$ cat config.mk
export PLATFORM = ihp-sg13g2
export DESIGN_NAME = id_ex_stage_flat
export DESIGN_NICKNAME = d
export VERILOG_FILES = /design/src/rtl/id_ex_stage_pkg.sv /design/src/rtl/id_ex_stage_if.sv /design/src/rtl/id_ex_stage_load_use_detect.sv /design/src/rtl/id_ex_stage.sv /design/src/flat_wrapper.sv
export SDC_FILE = /design/constraint.sdc
export NUM_CORES = 1
export LEC_CHECK = 0
export BUFFER_PORTS_ARGS = -buffer_cell sg13g2_buf_4
export CAP_MARGIN = 20
export CORE_MARGIN = 20
export CORE_UTILIZATION = 40
export CTS_CLUSTER_DIAMETER = 80
export DETAILED_ROUTE_END_ITERATION = 10
export GPL_TIMING_DRIVEN = 0
export PLACE_DENSITY = 0.74
export SLEW_MARGIN = 20
export SYNTH_ARGS = -nofsm -noshare
export SYNTH_HDL_FRONTEND = slang
export SYNTH_HIERARCHICAL = 1
export SYNTH_SLANG_ARGS = --single-unit
$ cat constraint.sdc
create_clock -name iClk -period 2.63 [get_ports iClk]
set_input_delay 0.1315 -clock iClk [delete_from_list [all_inputs] [get_ports iClk]]
set_output_delay 0.1315 -clock iClk [all_outputs]
set_load 0.1 [all_outputs]
$ cat src/rtl/id_ex_stage_pkg.sv
// Shared types and constants for the ID/EX pipeline register slice:
// result-select codes, the control bundle struct and the stage FSM states.
package id_ex_stage_pkg;

  localparam logic [2:0] RESULT_SRC_ALU   = 3'b000;
  localparam logic [2:0] RESULT_SRC_MEM   = 3'b001;
  localparam logic [2:0] RESULT_SRC_PC4   = 3'b010;
  localparam logic [2:0] RESULT_SRC_IMM   = 3'b011;
  localparam logic [2:0] RESULT_SRC_AUIPC = 3'b100;

  typedef struct packed {
    logic [2:0] resultSrc;
    logic       aluSrc;
    logic       regWrite;
    logic       memWrite;
  } id_ex_ctrl_t;

  typedef enum logic {
    RUN    = 1'b0,
    BUBBLE = 1'b1
  } id_ex_state_t;

  // An empty decode slot must never carry side-effecting control into EX.
  function automatic id_ex_ctrl_t qualifyCtrl(input logic valid, input id_ex_ctrl_t ctrl);
    return valid ? ctrl : '0;
  endfunction

endpackage

$ cat src/rtl/id_ex_stage_if.sv
// Decode-side inputs and execute-side outputs of the ID/EX stage.
// master = decode/execute environment, slave = the pipeline register itself.
interface id_ex_stage_if #(
  parameter int XLEN       = 32,
  parameter int REG_ADDR_W = 5
);
  logic                  iValid;
  logic [2:0]            iResultSrc;
  logic                  iAluSrc;
  logic                  iRegWrite;
  logic                  iMemWrite;
  logic [REG_ADDR_W-1:0] iRs1;
  logic [REG_ADDR_W-1:0] iRs2;
  logic [REG_ADDR_W-1:0] iRd;
  logic                  iUsesRs1;
  logic                  iUsesRs2;
  logic [XLEN-1:0]       iPc;
  logic [XLEN-1:0]       iImm;
  logic [XLEN-1:0]       iRd1;
  logic [XLEN-1:0]       iRd2;
  logic                  iFlush;

  logic                  oStall;
  logic                  oValid;
  logic [2:0]            oResultSrc;
  logic                  oAluSrc;
  logic                  oRegWrite;
  logic                  oMemWrite;
  logic [REG_ADDR_W-1:0] oRs1;
  logic [REG_ADDR_W-1:0] oRs2;
  logic [REG_ADDR_W-1:0] oRd;
  logic [XLEN-1:0]       oPc;
  logic [XLEN-1:0]       oImm;
  logic [XLEN-1:0]       oRd1;
  logic [XLEN-1:0]       oRd2;

  modport master (
    output iValid, iResultSrc, iAluSrc, iRegWrite, iMemWrite,
    output iRs1, iRs2, iRd, iUsesRs1, iUsesRs2,
    output iPc, iImm, iRd1, iRd2, iFlush,
    input  oStall, oValid, oResultSrc, oAluSrc, oRegWrite, oMemWrite,
    input  oRs1, oRs2, oRd, oPc, oImm, oRd1, oRd2
  );

  modport slave (
    input  iValid, iResultSrc, iAluSrc, iRegWrite, iMemWrite,
    input  iRs1, iRs2, iRd, iUsesRs1, iUsesRs2,
    input  iPc, iImm, iRd1, iRd2, iFlush,
    output oStall, oValid, oResultSrc, oAluSrc, oRegWrite, oMemWrite,
    output oRs1, oRs2, oRd, oPc, oImm, oRd1, oRd2
  );

endinterface

$ cat src/rtl/id_ex_stage_load_use_detect.sv
// Combinational load-use hazard flag: a valid load in EX writing a non-zero
// register that the valid decode instruction actually reads.
module load_use_detect
  import id_ex_stage_pkg::*;
#(
  parameter int REG_ADDR_W = 5
) (
  input  logic                  exValid,
  input  logic [2:0]            exResultSrc,
  input  logic [REG_ADDR_W-1:0] exRd,
  input  logic                  idValid,
  input  logic [REG_ADDR_W-1:0] idRs1,
  input  logic [REG_ADDR_W-1:0] idRs2,
  input  logic                  idUsesRs1,
  input  logic                  idUsesRs2,
  output logic                  hazard
);

  logic exIsLoad;
  logic rs1Match;
  logic rs2Match;

  assign exIsLoad = exValid && (exResultSrc == RESULT_SRC_MEM) && (exRd != '0);
  assign rs1Match = idUsesRs1 && (idRs1 == exRd);
  assign rs2Match = idUsesRs2 && (idRs2 == exRd);
  assign hazard   = exIsLoad && idValid && (rs1Match || rs2Match);

endmodule

$ cat src/rtl/id_ex_stage.sv
// ID/EX pipeline register with load-use stall/bubble insertion and EX flush.
// Optional performance counters are enabled with `define ID_EX_PERF_CNT_EN.
module id_ex_stage
  import id_ex_stage_pkg::*;
#(
  parameter int XLEN       = 32,
  parameter int REG_ADDR_W = 5
) (
  input  logic        iClk,
  input  logic        iRst,
  id_ex_stage_if.slave idEx
`ifdef ID_EX_PERF_CNT_EN
  ,
  output logic [31:0] oStallCount,
  output logic [31:0] oFlushCount
`endif
);

  id_ex_state_t          stateReg, stateNext;
  logic                  stall;
  logic                  loadBubble;
  logic                  hazard;

  logic                  validReg, validNext;
  id_ex_ctrl_t           ctrlReg, ctrlNext;
  logic [REG_ADDR_W-1:0] rs1Reg, rs1Next;
  logic [REG_ADDR_W-1:0] rs2Reg, rs2Next;
  logic [REG_ADDR_W-1:0] rdReg, rdNext;
  logic [XLEN-1:0]       pcReg, pcNext;
  logic [XLEN-1:0]       immReg, immNext;
  logic [XLEN-1:0]       rd1Reg, rd1Next;
  logic [XLEN-1:0]       rd2Reg, rd2Next;

  id_ex_ctrl_t           ctrlIn;

  assign ctrlIn = '{resultSrc: idEx.iResultSrc,
                    aluSrc:    idEx.iAluSrc,
                    regWrite:  idEx.iRegWrite,
                    memWrite:  idEx.iMemWrite};

  load_use_detect #(
    .REG_ADDR_W(REG_ADDR_W)
  ) uLoadUse (
    .exValid    (validReg),
    .exResultSrc(ctrlReg.resultSrc),
    .exRd       (rdReg),
    .idValid    (idEx.iValid),
    .idRs1      (idEx.iRs1),
    .idRs2      (idEx.iRs2),
    .idUsesRs1  (idEx.iUsesRs1),
    .idUsesRs2  (idEx.iUsesRs2),
    .hazard     (hazard)
  );

  // Next-state and stall decision. Flush always wins over a hazard.
  always_comb begin
    stateNext  = stateReg;
    stall      = 1'b0;
    loadBubble = 1'b0;
    unique case (stateReg)
      RUN: begin
        if (idEx.iFlush) begin
          loadBubble = 1'b1;
        end else if (hazard) begin
          stall      = 1'b1;
          loadBubble = 1'b1;
          stateNext  = BUBBLE;
        end
      end
      BUBBLE: begin
        stateNext = RUN;
        if (idEx.iFlush) begin
          loadBubble = 1'b1;
        end
      end
      default: begin
        stateNext = RUN;
      end
    endcase
    if (iRst) begin
      stall = 1'b0;
    end
  end

  always_comb begin
    validNext = idEx.iValid;
    ctrlNext  = qualifyCtrl(idEx.iValid, ctrlIn);
    rs1Next   = idEx.iRs1;
    rs2Next   = idEx.iRs2;
    rdNext    = idEx.iRd;
    pcNext    = idEx.iPc;
    immNext   = idEx.iImm;
    rd1Next   = idEx.iRd1;
    rd2Next   = idEx.iRd2;
    if (loadBubble) begin
      validNext = 1'b0;
      ctrlNext  = '0;
      rs1Next   = '0;
      rs2Next   = '0;
      rdNext    = '0;
      pcNext    = '0;
      immNext   = '0;
      rd1Next   = '0;
      rd2Next   = '0;
    end
  end

  always_ff @(posedge iClk) begin
    if (iRst) begin
      stateReg <= RUN;
      validReg <= 1'b0;
      ctrlReg  <= '0;
      rs1Reg   <= '0;
      rs2Reg   <= '0;
      rdReg    <= '0;
      pcReg    <= '0;
      immReg   <= '0;
      rd1Reg   <= '0;
      rd2Reg   <= '0;
    end else begin
      stateReg <= stateNext;
      validReg <= validNext;
      ctrlReg  <= ctrlNext;
      rs1Reg   <= rs1Next;
      rs2Reg   <= rs2Next;
      rdReg    <= rdNext;
      pcReg    <= pcNext;
      immReg   <= immNext;
      rd1Reg   <= rd1Next;
      rd2Reg   <= rd2Next;
    end
  end

  assign idEx.oStall     = stall;
  assign idEx.oValid     = validReg;
  assign idEx.oResultSrc = ctrlReg.resultSrc;
  assign idEx.oAluSrc    = ctrlReg.aluSrc;
  assign idEx.oRegWrite  = ctrlReg.regWrite;
  assign idEx.oMemWrite  = ctrlReg.memWrite;
  assign idEx.oRs1       = rs1Reg;
  assign idEx.oRs2       = rs2Reg;
  assign idEx.oRd        = rdReg;
  assign idEx.oPc        = pcReg;
  assign idEx.oImm       = immReg;
  assign idEx.oRd1       = rd1Reg;
  assign idEx.oRd2       = rd2Reg;

`ifdef ID_EX_PERF_CNT_EN
  // Index 0 counts stall cycles, index 1 counts flush cycles; both saturate.
  logic [1:0]       cntEvent;
  logic [1:0][31:0] cntValue;

  assign cntEvent = {idEx.iFlush, stall};

  generate
    for (genvar gi = 0; gi < 2; gi++) begin : gPerfCnt
      logic [31:0] cntReg;
      always_ff @(posedge iClk) begin
        if (iRst) begin
          cntReg <= '0;
        end else if (cntEvent[gi] && (cntReg != '1)) begin
          cntReg <= cntReg + 32'd1;
        end
      end
      assign cntValue[gi] = cntReg;
    end
  endgenerate

  assign oStallCount = cntValue[0];
  assign oFlushCount = cntValue[1];
`endif

endmodule

$ cat src/flat_wrapper.sv
// flat-port wrapper written by rule: the top's interface ports become plain ports
module id_ex_stage_flat import id_ex_stage_pkg::*;
#(
  parameter int XLEN       = 32,
  parameter int REG_ADDR_W = 5
)
  (iClk, iRst, idEx_iValid, idEx_iResultSrc, idEx_iAluSrc, idEx_iRegWrite, idEx_iMemWrite, idEx_iRs1, idEx_iRs2, idEx_iRd, idEx_iUsesRs1, idEx_iUsesRs2, idEx_iPc, idEx_iImm, idEx_iRd1, idEx_iRd2, idEx_iFlush, idEx_oStall, idEx_oValid, idEx_oResultSrc, idEx_oAluSrc, idEx_oRegWrite, idEx_oMemWrite, idEx_oRs1, idEx_oRs2, idEx_oRd, idEx_oPc, idEx_oImm, idEx_oRd1, idEx_oRd2);
  id_ex_stage_if #(.XLEN(XLEN), .REG_ADDR_W(REG_ADDR_W)) idEx_i ();
  input  logic iClk;
  input  logic iRst;
  input wire logic [$bits(idEx_i.iValid)-1:0] idEx_iValid;
  input wire logic [$bits(idEx_i.iResultSrc)-1:0] idEx_iResultSrc;
  input wire logic [$bits(idEx_i.iAluSrc)-1:0] idEx_iAluSrc;
  input wire logic [$bits(idEx_i.iRegWrite)-1:0] idEx_iRegWrite;
  input wire logic [$bits(idEx_i.iMemWrite)-1:0] idEx_iMemWrite;
  input wire logic [$bits(idEx_i.iRs1)-1:0] idEx_iRs1;
  input wire logic [$bits(idEx_i.iRs2)-1:0] idEx_iRs2;
  input wire logic [$bits(idEx_i.iRd)-1:0] idEx_iRd;
  input wire logic [$bits(idEx_i.iUsesRs1)-1:0] idEx_iUsesRs1;
  input wire logic [$bits(idEx_i.iUsesRs2)-1:0] idEx_iUsesRs2;
  input wire logic [$bits(idEx_i.iPc)-1:0] idEx_iPc;
  input wire logic [$bits(idEx_i.iImm)-1:0] idEx_iImm;
  input wire logic [$bits(idEx_i.iRd1)-1:0] idEx_iRd1;
  input wire logic [$bits(idEx_i.iRd2)-1:0] idEx_iRd2;
  input wire logic [$bits(idEx_i.iFlush)-1:0] idEx_iFlush;
  output wire logic [$bits(idEx_i.oStall)-1:0] idEx_oStall;
  output wire logic [$bits(idEx_i.oValid)-1:0] idEx_oValid;
  output wire logic [$bits(idEx_i.oResultSrc)-1:0] idEx_oResultSrc;
  output wire logic [$bits(idEx_i.oAluSrc)-1:0] idEx_oAluSrc;
  output wire logic [$bits(idEx_i.oRegWrite)-1:0] idEx_oRegWrite;
  output wire logic [$bits(idEx_i.oMemWrite)-1:0] idEx_oMemWrite;
  output wire logic [$bits(idEx_i.oRs1)-1:0] idEx_oRs1;
  output wire logic [$bits(idEx_i.oRs2)-1:0] idEx_oRs2;
  output wire logic [$bits(idEx_i.oRd)-1:0] idEx_oRd;
  output wire logic [$bits(idEx_i.oPc)-1:0] idEx_oPc;
  output wire logic [$bits(idEx_i.oImm)-1:0] idEx_oImm;
  output wire logic [$bits(idEx_i.oRd1)-1:0] idEx_oRd1;
  output wire logic [$bits(idEx_i.oRd2)-1:0] idEx_oRd2;
  assign idEx_i.iValid = idEx_iValid;
  assign idEx_i.iResultSrc = idEx_iResultSrc;
  assign idEx_i.iAluSrc = idEx_iAluSrc;
  assign idEx_i.iRegWrite = idEx_iRegWrite;
  assign idEx_i.iMemWrite = idEx_iMemWrite;
  assign idEx_i.iRs1 = idEx_iRs1;
  assign idEx_i.iRs2 = idEx_iRs2;
  assign idEx_i.iRd = idEx_iRd;
  assign idEx_i.iUsesRs1 = idEx_iUsesRs1;
  assign idEx_i.iUsesRs2 = idEx_iUsesRs2;
  assign idEx_i.iPc = idEx_iPc;
  assign idEx_i.iImm = idEx_iImm;
  assign idEx_i.iRd1 = idEx_iRd1;
  assign idEx_i.iRd2 = idEx_iRd2;
  assign idEx_i.iFlush = idEx_iFlush;
  assign idEx_oStall = idEx_i.oStall;
  assign idEx_oValid = idEx_i.oValid;
  assign idEx_oResultSrc = idEx_i.oResultSrc;
  assign idEx_oAluSrc = idEx_i.oAluSrc;
  assign idEx_oRegWrite = idEx_i.oRegWrite;
  assign idEx_oMemWrite = idEx_i.oMemWrite;
  assign idEx_oRs1 = idEx_i.oRs1;
  assign idEx_oRs2 = idEx_i.oRs2;
  assign idEx_oRd = idEx_i.oRd;
  assign idEx_oPc = idEx_i.oPc;
  assign idEx_oImm = idEx_i.oImm;
  assign idEx_oRd1 = idEx_i.oRd1;
  assign idEx_oRd2 = idEx_i.oRd2;
  id_ex_stage #(.XLEN(XLEN), .REG_ADDR_W(REG_ADDR_W)) u_core (.iClk(iClk), .iRst(iRst), .idEx(idEx_i));
endmodule
After elaboration in Yosys (flattened, before gate mapping)

Index checks and enable logic that the tools add are counted.

Output and inout bits: 151
Bits in registers: 151
Input bits: 155
Logic and storage cells: 36

Equal/unequal tests: 3
Muxes and demuxes: 8
Bitwise gates (word level): 2
Reduce and logical (&&, ||, !) cells: 10

Operators with widths:

| kind               | number |
|---|---|
| $eq 5x5->1         | 2 |
| $logic_and 1x1->1  | 6 |
| $mux 1             | 6 |
| $reduce_bool 5->1  | 1 |
| $pmux 1 s2         | 2 |
| $eq 3x1->1 const B | 1 |
| $reduce_or 3->1    | 1 |
| $not 1->1          | 2 |
| $reduce_or 2->1    | 1 |
| $logic_or 1x1->1   | 1 |

Longest topological paths before layout

Gate-level depths: netlist of run 1.

Word-level depth: 9
Mapped depth: 9
Mapped depth without buffers: 6

Cells and area by module

Netlist of run 1, hierarchy kept.

By module, submodules not included:

| module          | instances | area an instance (µm²) | seq. area each (µm²) | cells an instance |
|---|---|---|---|---|
| id_ex_stage     | 1         | 10454.6                | 7397.3               | 489 |
| load_use_detect | 1         | 234.1                  | 0.0                  | 19 |

Least setup slack after synthesis of run 1

No wires, ideal clock.

Path kind: register -> output
Start point: register u_core.rdReg[1], in the netlist u_core/idEx.oRd[1]
End point: output port idEx_oStall
Required time: 2.499 ns
Stages on the path, launching flop included: 9
Arrival time: 2.016 ns
Path slack: 0.482 ns
Cell sequence: dfrbpq_1 > xor2_1 > nor4_1 > nand3_1 > a221oi_1 > nor2b_1 > buf_4 > buf_2 > nor2b_1

Word-level cells in the longest chain between the ends: 8

RTL lines:

| what                                                  | line                                                                                                    | source |
|---|---|---|
| from (decl)                                           | id_ex_stage.sv:28                                                                                       | `logic [REG_ADDR_W-1:0] rdReg, rdNext;` |
| from (signal assigned)                                | id_ex_stage.sv:126                                                                                      | `rdReg <= rdNext;` |
| $eq 5x5->1, or another cell as far along              | id_ex_stage_load_use_detect.sv:24                                                                       | `assign rs1Match = idUsesRs1 && (idRs1 == exRd);` |
| $logic_and 1x1->1, on equally long branches           | id_ex_stage_load_use_detect.sv:24, id_ex_stage_load_use_detect.sv:23, id_ex_stage_load_use_detect.sv:25 |  |
| $logic_or 1x1->1 or $logic_and 1x1->1 (tied branches) | id_ex_stage_load_use_detect.sv:26                                                                       | `assign hazard = exIsLoad && idValid && (rs1Match \|\| rs2Match);` |
| $logic_and 1x1->1 (*)                                 | id_ex_stage_load_use_detect.sv:26                                                                       |  |
| via u_core.hazard                                     | id_ex_stage.sv:22                                                                                       | `logic hazard;` |
| $mux 1 (*)                                            | id_ex_stage.sv:64                                                                                       | `end else if (hazard) begin` |
| $mux 1 (*)                                            | id_ex_stage.sv:62                                                                                       | `if (idEx.iFlush) begin` |
| $mux 1 (*)                                            | id_ex_stage.sv:60                                                                                       | `unique case (stateReg)` |
| $mux 1 (*)                                            | id_ex_stage.sv:80                                                                                       | `if (iRst) begin` |
| to (decl)                                             | flat_wrapper.sv:26                                                                                      | `output wire logic [$bits(idEx_i.oStall)-1:0] idEx_oStall;` |

The timed path passes the listed nets; every way through them passes the cells marked *.

Worst setup path in the final report of run 1

Same ends and word-level chain as after synthesis.

==> impl_metrics.toml, run 1 <==
[power_and_ir_drop]
p_leak_nw = 586
p_per_area_mw_per_mm2 = 325
peakVddDrop_v = 0.00283

[floorplan]
top_level_ports = 306
taps = 0
die_h_um = 203
dieArea_mm2 = 0.0414
design.core.area_mm2 = 0.0259
start_util_pct = 41.3
fp.dieW_um = 203
num_rows = 42

[sta]
rsz0062_at_grt = "no"
hold_viol_final = 0
max_freq_ghz = 0.464
relSlewSlack_pct = 85.4
finalClockSkew_ps = 6.14
hold_slack_ps = 48.7
maxSlewViolCount = 0
finalSetupViolCount = 0
period_share_pct = 81.9
drv_fanout = 1
fin_crit_ps = 2150
worst_pin_slew_ps = 366
setup_tns_ps = 0

[cts]
path_clk_slew_ps = 30
clk-insertion-delay-late_ps = 370
clk_path_buf_depth = 3
cts_root_buffer = "buf_8"
cts_resized = 0
cts_tree = "done"
cts.sinks = 151
cts_max_level = 5
numCtsBuffers = 49

[detailed_routing]
drc_errors = 0
vias_per_cell = 4.58
drt_iter0_drc = 185
vias = 5535
drtAntennaViolNets = 0
avgRoutedWirePerCell_um = 28.3
wirelength_um = 34300
drt-pass1-iter-count = 4

[global_route]
grt_pass1_wl_um = 49600
grt_max_degree = 17
grt_pass1_vias = 5965
overflow = 0
antenna_found_initial = 0
gr-usage-all-layers_pct = 11.0

[setup_path]
cp_max_fo = 8
cpPeakStageDelay_ps = 220
cp.required_ps = 2500
worstPathCellList = "xor2_1, nor4_1, nand3_1, a221oi_1, nor2b_1, buf_4, buf_2, buf_1, nor2b_1, buf_4"
worstSetupPathType = "reg2out"
end_kind = "output port"
critical_path.startpoint_type = "register"
slowest_stage = "dfrbpq_1"
worst_ep_arrival_time_ps = 2020

[placement]
io_buffers = 305
dp_hpwl_um = 23100
gp_congestion = 0.580
place_area_mm2 = 0.0164

[synthesis]
synth_seq_area_share_pct = 69.2
postSynthAreaPerCell_um2 = 21.0
synth_cell_types = 19
yosys_warnings = 5
postSynthCellCount = 508
synth-seq-cells = 151
mappedNetlistArea_mm2 = 0.0107

[run]
maxCapViolCount = 0

[finish]
area_growth_pct = 92.1
num_antenna_cells = 0
drive_gt1_share_pct = 35.5
fin_area_mm2 = 0.0205
utilization_pct = 79.3
nNetsFinal = 1357

[min_path]
hold_class = "in2reg"

[run_status]
violations = "fanout limit"
outcome = "finished, violations left"
-- cells in the final DEF, fill, tap and decap left out --
| cell type | instances |
|---|---|
| buf_4 | 307 |
| dfrbpq_1 | 151 |
| or2_1 | 1 |
| nor2b_1 | 3 |
| nand4_1 | 1 |
| nor4_1 | 9 |
| inv_1 | 159 |
| dlygate4sd3_1 | 156 |
| nand3_1 | 2 |
| buf_1 | 38 |
| tiehi | 151 |
| nor3_2 | 48 |
| xor2_1 | 8 |
| buf_2 | 13 |
| nor2_1 | 1 |
| nand2b_1 | 1 |
| xnor2_1 | 2 |
| nor3_1 | 96 |
| buf_16 | 16 |
| buf_8 | 45 |
| a221oi_1 | 1 |
-- worst paths after layout --
kind	end	depth (start not counted)	start	slack, ps
hold reg to reg	u_core/idEx.oValid	4	u_core/stateReg	530
hold / removal	u_core/idEx.oValid	3	idEx_iValid	50
setup reg to reg	u_core/idEx.oPc[14]	11	u_core/idEx.oRd[1]	560
setup / recovery	idEx_oStall	10	u_core/idEx.oRd[1]	480
-- power breakdown --
| part | internal [W] | switching [W] |
|---|---|---|
| combinational | 0.000365 | 0.000478 |
| sequential | 0.00321 | 0.0000210 |
| clock | 0.00181 | 0.000799 |
| total | 0.00538 | 0.00130 |
-- logic make-up (layout without fill, tap and decap cells) --
logic type                Yosys count  after routing  synth area share [%]
other                               1            151                0.0679
DFF                               151            151                  69.2
xor gates and xnor gates           10             10                  1.36
and+or+nand+nor                   162            162                  17.2
AOI/OAI and AO/OA                   1              1                 0.136
buffers and inverters             183            734                  12.1
-- cells in the mapped netlist --
cell type	n	area share, %
nor4_1	9	0.92
xnor2_1	2	0.27
a221oi_1	1	0.14
nand2b_1	1	0.085
nor3_2	48	7.3
dfrbpq_1	151	69
nand4_1	1	0.10
tiehi	1	0.068
buf_8	12	2.6
buf_2	13	1.1
or2_1	1	0.085
nand3_1	2	0.17
nor3_1	96	8.1
buf_1	6	0.41
inv_1	150	7.6
nor2b_1	3	0.25
nor2_1	1	0.068
xor2_1	8	1.1
buf_4	2	0.27
-- stage by stage --
stage / power [W] / setup WS, ps / instances
detailed placement: 0.00392 / 561 / 995
floorplan: 0.00365 / 482 / 658
global route: 0.00687 / 294 / 1209
finish: 0.00668 / 475 / 1209
global placement: 0.00391 / 1010 / 963
CTS: 0.00667 / 451 / 1209
-- metal layers --
metal,GRT usage [%],vias to the layer above,wire length [um]
Metal4,0.881,0,881
Metal1,-,2928,-
Metal2,31.5,2522,21300
Metal5,0,-,0
Metal3,13.9,85,12100
-- critical path, delay by kind of cell (launching register included) --
family	cells	cell delay, ps
xor+xnor	1	120
compound gates	1	160
flops	1	220
simple gates	4	560
buf+inv	4	580
-- cell type report --
| type | count | area, um^2 |
|---|---|---|
| flip-flops and latches | 151 | 7400 |
| repair buffers | 493 | 7210 |
| fillers | 879 | 5370 |
| multi-input cells | 173 | 1990 |
| clock buffers | 49 | 1500 |
| tie cells | 151 | 1100 |
| inverters | 150 | 816 |
| plain buffers | 33 | 474 |
| clock inverters | 9 | 49.0 |
-- flip-flops by register name (all words and copies together), names as in the netlist --
| signal | cells |
|---|---|
| u_core/idEx.oRs2 | 5 |
| u_core/idEx.oImm | 32 |
| u_core/idEx.oValid | 1 |
| u_core/idEx.oRd2 | 32 |
| u_core/idEx.oRd | 5 |
| u_core/idEx.oRs1 | 5 |
| u_core/stateReg | 1 |
| u_core/idEx.oRd1 | 32 |
| u_core/idEx.oResultSrc | 3 |
| u_core/idEx.oMemWrite | 1 |
| u_core/idEx.oRegWrite | 1 |
| u_core/idEx.oAluSrc | 1 |
| u_core/idEx.oPc | 32 |
-- what timing repair did --
item	4_1_cts	5_1_grt
endpoints found under the hold margin	150	0
hold buffers	156	0
setup buffers	0	0
endpoints found under the setup margin	0	0
Power figures use the tool's default switching activity.
==> inputs of run 2 (changes only) <==
--- a/config.mk
+++ b/config.mk
@@ -5,6 +5,7 @@
 export SDC_FILE = /design/constraint.sdc
 export NUM_CORES = 1
 export LEC_CHECK = 0
+export ABC_AREA = 1
 export BUFFER_PORTS_ARGS = -buffer_cell sg13g2_buf_4
 export CAP_MARGIN = 20
 export CORE_MARGIN = 20
@@ -12,7 +13,7 @@
 export CTS_CLUSTER_DIAMETER = 80
 export DETAILED_ROUTE_END_ITERATION = 10
 export GPL_TIMING_DRIVEN = 0
-export PLACE_DENSITY = 0.74
+export PLACE_DENSITY = 0.75
 export SLEW_MARGIN = 20
 export SYNTH_ARGS = -nofsm -noshare
 export SYNTH_HDL_FRONTEND = slang
==> constraint.sdc (replaced) <==
create_clock -name iClk -period 2 [get_ports iClk]
set_input_delay 0.1 -clock iClk [delete_from_list [all_inputs] [get_ports iClk]]
set_output_delay 0.1 -clock iClk [all_outputs]
set_load 0.1 [all_outputs]
==> run 2 against run 1 <==
Compared with the run above:
- the flow still finishes with violations (fanout limit)
- synthesized area down 7.2%
- highest routed layer unchanged
- largest power group unchanged
- clock skew up 4.3 ps
- via count down 12%
==> impl_metrics.toml, run 2 <==
[detailed_routing]
dr_wl_metal3_um = 14400
avgRoutedWirePerCell_um = 32.3
vias_per_cell = 4.63
dr_wl_metal4_um = 952
drt-pass1-iter-count = 5
wirelength_um = 33800
drt_iter0_drc = 257
metal2_length_um = 18400
vias = 4852
drtAntennaViolNets = 0
drc_errors = 0

[synthesis]
yosys_warnings = 5
synth_top_area_share_pct = 74.6
postSynthCellCount = 368
yosysMostFrequentCell = "dfrbpq_1"
mappedNetlistArea_mm2 = 0.00992
ys_top_cells_by_count = "dfrbpq_1, nor2b_1, nor2b_2, nand2_1, buf_16"
yosysTopAreaCell = "dfrbpq_1"
synth-seq-cells = 151
synth_cell_types = 20
postSynthAreaPerCell_um2 = 26.9
ys.flop_type = "dfrbpq_1"
synth_seq_area_share_pct = 74.6
ys_top_cells_by_area = "dfrbpq_1, nor2b_2, nor2b_1"

[placement]
place_area_mm2 = 0.0155
gp_congestion = 0.627
pre_cts_ws_ps = -57.0
dp_hpwl_um = 21600
io_buffers = 305

[global_route]
gr-usage-all-layers_pct = 11.4
grt_use_metal2_pct = 29.8
use_metal4_pct = 0.250
grt_pass1_wl_um = 47300
grt_pass1_vias = 5323
grt_max_degree = 17
busiest_layer = "Metal2"
metal3_usage_pct = 17.2
antenna_found_initial = 0
overflow = 0

[sta]
worst_pin_slew_ps = 260
fin_crit_ps = 1790
rsz0062_at_grt = "no"
maxSlewViolCount = 0
period_share_pct = 89.7
relSlewSlack_pct = 89.6
hold_viol_final = 0
drv_fanout = 1
finalSetupViolCount = 0
timing.final.ws_setup_ps = 206
max_freq_ghz = 0.558
finalClockSkew_ps = 10.5
hold_slack_ps = 58.7

[power_and_ir_drop]
peakVddDrop_v = 0.00566
p_leak_nw = 524
p_per_area_mw_per_mm2 = 455

[finish]
utilization_pct = 82.5
nNetsFinal = 1195
fillCellCount = 711
num_antenna_cells = 0
area_growth_pct = 97.4
layout.cells.most_common = "buf_4"
fin_area_mm2 = 0.0196
multiInputGateArea_mm2 = 0.00200
seqCellArea_mm2 = 0.00740
final_cell_mix = "buf_4, dlygate4sd3_1, dfrbpq_1, tiehi, nor2b_1"
drive_gt1_share_pct = 43.6

[run_status]
outcome = "finished, violations left"
violations = "fanout limit"

[cts]
cts_tree = "done"
clk_path_buf_depth = 3
clk-insertion-delay-late_ps = 370
numCtsBuffers = 49
cts_root_buffer = "buf_8"
cts_max_level = 5
path_clk_slew_ps = 30
cts.sinks = 151

[floorplan]
taps = 0
num_rows = 40
die_h_um = 197
dieArea_mm2 = 0.0390
design.core.area_mm2 = 0.0237
top_level_ports = 306
fp.dieW_um = 197
start_util_pct = 41.8

[min_path]
min_from = "idEx_iValid"
whs_path_depth = 4
whs_endpoint = "u_core/idEx.oResultSrc[2]"
hold_class = "in2reg"

[setup_path]
r2r_start = "u_core/idEx.oRd[2]"
r2r_end = "u_core/idEx.oImm[21]"
worstSetupPathType = "reg2reg"
cp_max_fo = 8
cp.required_ps = 2240
reg2reg_depth = 14
end_kind = "register"
reg2reg_slack_ps = 210
critical_path.startpoint_type = "register"
worst_ep_arrival_time_ps = 2040

[run]
maxCapViolCount = 0
==> run 2: cell count changes in the layout (fill, tap and decap cells not counted), moves of 9 or more <==
cell	change
nand2_1	+11
inv_1	-146
nor4_1	-9
buf_8	-12
buf_1	-25
nor2b_1	+78
nor3_1	-94
nor2b_2	+71
nor3_2	-48
==> run 2: kinds of logic after synthesis <==
kind of cell,after synthesis,synth area share (%)
other,1,0.0732
xor gates and xnor gates,4,0.586
DFF,151,74.6
buffers and inverters,25,5.14
and+or+nand+nor,186,19.5
AOI/OAI and AO/OA,1,0.0915
==> run 2: cell type report <==
cell class	count	area share, %
repair buffers	471	35.8
inverters	8	0.315
flip-flops and latches	151	37.8
multi-input cells	191	10.2
clock buffers	49	7.69
clock inverters	9	0.250
plain buffers	17	2.29
tie cells	151	5.60
==> run 2: how the worst max path moves through the flow <==
stage	startpoint	end	slack, ps
after floorplan	u_core/idEx.oRd[1]	idEx_oStall	320
after global placement	u_core/idEx.oRd[2]	u_core/idEx.oImm[21]	710
after detailed placement	u_core/idEx.oRd[1]	u_core/idEx.oImm[30]	-60
after CTS	u_core/idEx.oRd[1]	u_core/idEx.oRd[1]	120
after global routing	u_core/idEx.oRd[2]	u_core/idEx.oImm[25]	70
final	u_core/idEx.oRd[2]	u_core/idEx.oImm[21]	210
==> run 2: routing by layer <==
| layer | vias to the layer above | share of wire [%] |
|---|---|---|
| Metal1 | 2456 | - |
| Metal2 | 2264 | 55 |
| Metal3 | 132 | 43 |
| Metal4 | 0 | 2.8 |
| Metal5 | - | 0 |
==> run 2: through the flow <==
step                      power (W)  TNS [ps]  instances
after detailed placement    0.00521     -1530        838
final                       0.00891         0       1047
after CTS                   0.00884         0       1047
after global routing        0.00912         0       1047
after floorplan             0.00486         0        518
after global placement      0.00519         0        823
==> run 2: repair_timing <==
item	4_1_cts	5_1_grt
resized for setup	1	3
endpoints found under the hold margin	150	0
endpoints found under the setup margin	40	32
setup buffers	0	0
hold buffers	151	0
==> run 2: report_power, final <==
| part | switching, W | internal [W] | total, W |
|---|---|---|---|
| Clock | 0.00111 | 0.00238 | 0.00350 |
| Combinational | 0.000622 | 0.000545 | 0.00117 |
| Sequential | 0.0000324 | 0.00422 | 0.00425 |
==> run 2: critical path: stages (launching register included) <==
cell and delay [ps]:
dfrbpq_1 250, inv_4 50, nand2_2 30, nand2_1 70, nor2_1 90, nand3_1 90, a21oi_1 120, nand2_2 100
nand2_1 50, buf_4 140, buf_16 100, buf_4 170, buf_16 110, buf_1 230, nor2b_2 80
==> inputs of run 3 (changes only) <==
--- a/config.mk
+++ b/config.mk
@@ -13,7 +13,7 @@
 export CTS_CLUSTER_DIAMETER = 80
 export DETAILED_ROUTE_END_ITERATION = 10
 export GPL_TIMING_DRIVEN = 0
-export PLACE_DENSITY = 0.75
+export PLACE_DENSITY = 0.72
 export SLEW_MARGIN = 20
 export SYNTH_ARGS = -nofsm -noshare
 export SYNTH_HDL_FRONTEND = slang
==> run 3 against run 2 <==
Compared with the run above:
- the run still ends with fanout limit unresolved
- wire length fell by 4.9%
- maximum frequency fell by 3.1%
- worst setup slack got worse by 58 ps
- first-iteration DRC count fell by 18%
- critical path depth did not move
- non-clock buffer count did not move
- total power fell by 0.50%
- via count fell by 1.6%
- global-route usage fell by 0.46 points
- largest power group unchanged
==> impl_metrics.toml, run 3 (synthesis results as in run 2) <==
[run_status]
outcome = "finished, violations left"
violations = "fanout limit"

[sta]
max_freq_ghz = 0.540
maxSlewViolCount = 0
finalClockSkew_ps = 6.70
period_share_pct = 92.6
finalSetupViolCount = 0
fin_crit_ps = 1850
timing.final.ws_setup_ps = 148
drv_fanout = 1
relSlewSlack_pct = 88.0
worst_pin_slew_ps = 301
rsz0062_at_grt = "no"
hold_viol_final = 0

[setup_path]
path_buf_inv = 6
cp_max_fo = 8
r2r_start = "u_core/idEx.oRd[1]"
worstPathCellList = "inv_4, nand2_2, nand2_1, nor2_1, nand3_1, a21oi_1, nand2_2, nand2_1, buf_4, buf_16, buf_2, buf_16, buf_1, nor2b_2"
end_kind = "register"
cp.required_ps = 2240
cpPeakStageDelay_ps = 260
critPathTopFamily = "buffers and inverters"
critical_path.startpoint_type = "register"
reg2reg_slack_ps = 150
worstSetupPathType = "reg2reg"
r2r_end = "u_core/idEx.oImm[27]"
reg2reg_depth = 14
slowest_stage = "buf_1"
worst_ep_arrival_time_ps = 2090

[global_route]
grt_pass1_vias = 5313
grt_pass1_wl_um = 46200
overflow = 0
grt_max_degree = 17
gr-usage-all-layers_pct = 11.0
antenna_found_initial = 0

[floorplan]
fp.dieW_um = 197
dieArea_mm2 = 0.0390
start_util_pct = 41.8
design.core.area_mm2 = 0.0237
taps = 0
top_level_ports = 306
die_h_um = 197
num_rows = 40

[finish]
fin_area_mm2 = 0.0196
layout.cells.most_common = "buf_4"
drive_gt1_share_pct = 43.5
utilization_pct = 82.4
final_cell_mix = "buf_4, dlygate4sd3_1, dfrbpq_1, tiehi, nor2b_1"
num_antenna_cells = 0
fillCellCount = 734
nNetsFinal = 1195
area_growth_pct = 97.3

[cts]
clk_path_buf_depth = 3
path_clk_slew_ps = 30
clk-insertion-delay-late_ps = 370
cts.sinks = 151
cts_tree = "done"
cts_root_buffer = "buf_8"
numCtsBuffers = 49
cts_max_level = 5

[detailed_routing]
wirelength_um = 32100
avgRoutedWirePerCell_um = 30.7
top_layer = "Metal4"
metal2_length_um = 18000
drt-pass1-iter-count = 4
vias_per_cell = 4.56
vias = 4776
drtAntennaViolNets = 0
dr_wl_metal3_um = 13400
drc_errors = 0
dr_wl_metal4_um = 684
drt_iter0_drc = 210

[power_and_ir_drop]
p_leak_nw = 520
peakVddDrop_v = 0.0122
power_w = 0.00887
p_per_area_mw_per_mm2 = 453

[placement]
gp_congestion = 0.615
dp_hpwl_um = 20800
io_buffers = 305
pre_cts_ws_ps = -20.9
place_area_mm2 = 0.0155

[min_path]
whs_endpoint = "u_core/idEx.oResultSrc[2]"
min_from = "idEx_iValid"
hold_class = "in2reg"
whs_path_depth = 4

[run]
maxCapViolCount = 0
[run 3: worst max-delay path by stage]
stage | slack [ps] | startpoint | depth (start not counted) | endpoint
2_1_floorplan | 320 | u_core/idEx.oRd[1] | 6 | idEx_oStall
3_3_place_gp | 710 | u_core/idEx.oRd[3] | 12 | u_core/idEx.oPc[6]
3_5_place_dp | -20 | u_core/idEx.oRd[2] | 14 | u_core/idEx.oImm[30]
4_1_cts | 180 | u_core/idEx.oRd[1] | 14 | u_core/idEx.oImm[30]
5_1_grt | 7 | u_core/idEx.oRd[2] | 14 | u_core/idEx.oImm[20]
6_report | 150 | u_core/idEx.oRd[1] | 14 | u_core/idEx.oImm[27]
[run 3: cell type report]
class	instances	area, um^2	share of cell area [%]
clock buffers	49	1500	7.69
multi-input cells	191	2000	10.2
flip-flops and latches	151	7400	37.8
clock inverters	9	49.0	0.250
inverters	8	61.7	0.315
tie cells	151	1100	5.60
repair buffers	471	7000	35.8
plain buffers	17	448	2.29
[run 3: timing repair]
action	4_1_cts	5_1_grt
hold buffers	151	0
resized for setup	1	0
endpoints found under the hold margin	150	0
setup buffers	0	0
setup endpoints to repair	40	0
[run 3: where the power goes]
group | total (W) | switching, W | internal [W]
Sequential | 0.00425 | 0.0000301 | 0.00422
Clock | 0.00346 | 0.00108 | 0.00238
Combinational | 0.00116 | 0.000614 | 0.000545
[run 3: layer usage]
metal	up-vias	track usage, %
Metal4	0	0.0683
Metal3	68	16.3
Metal1	2457	-
Metal2	2251	28.9
Metal5	-	0
[run 3: tightest hold or removal path, cell delays in order]
cell and delay (ps):
buf_4 60, nand3_1 40, buf_1 140, nor2b_1 50
[run 3: through the flow]
step	hold WS, ps	setup TNS [ps]	instances
5_1_grt	66.2	0	1047
3_5_place_dp	254	-293	838
2_1_floorplan	190	0	518
6_report	67.2	0	1047
4_1_cts	48.2	0	1047
3_3_place_gp	253	0	823
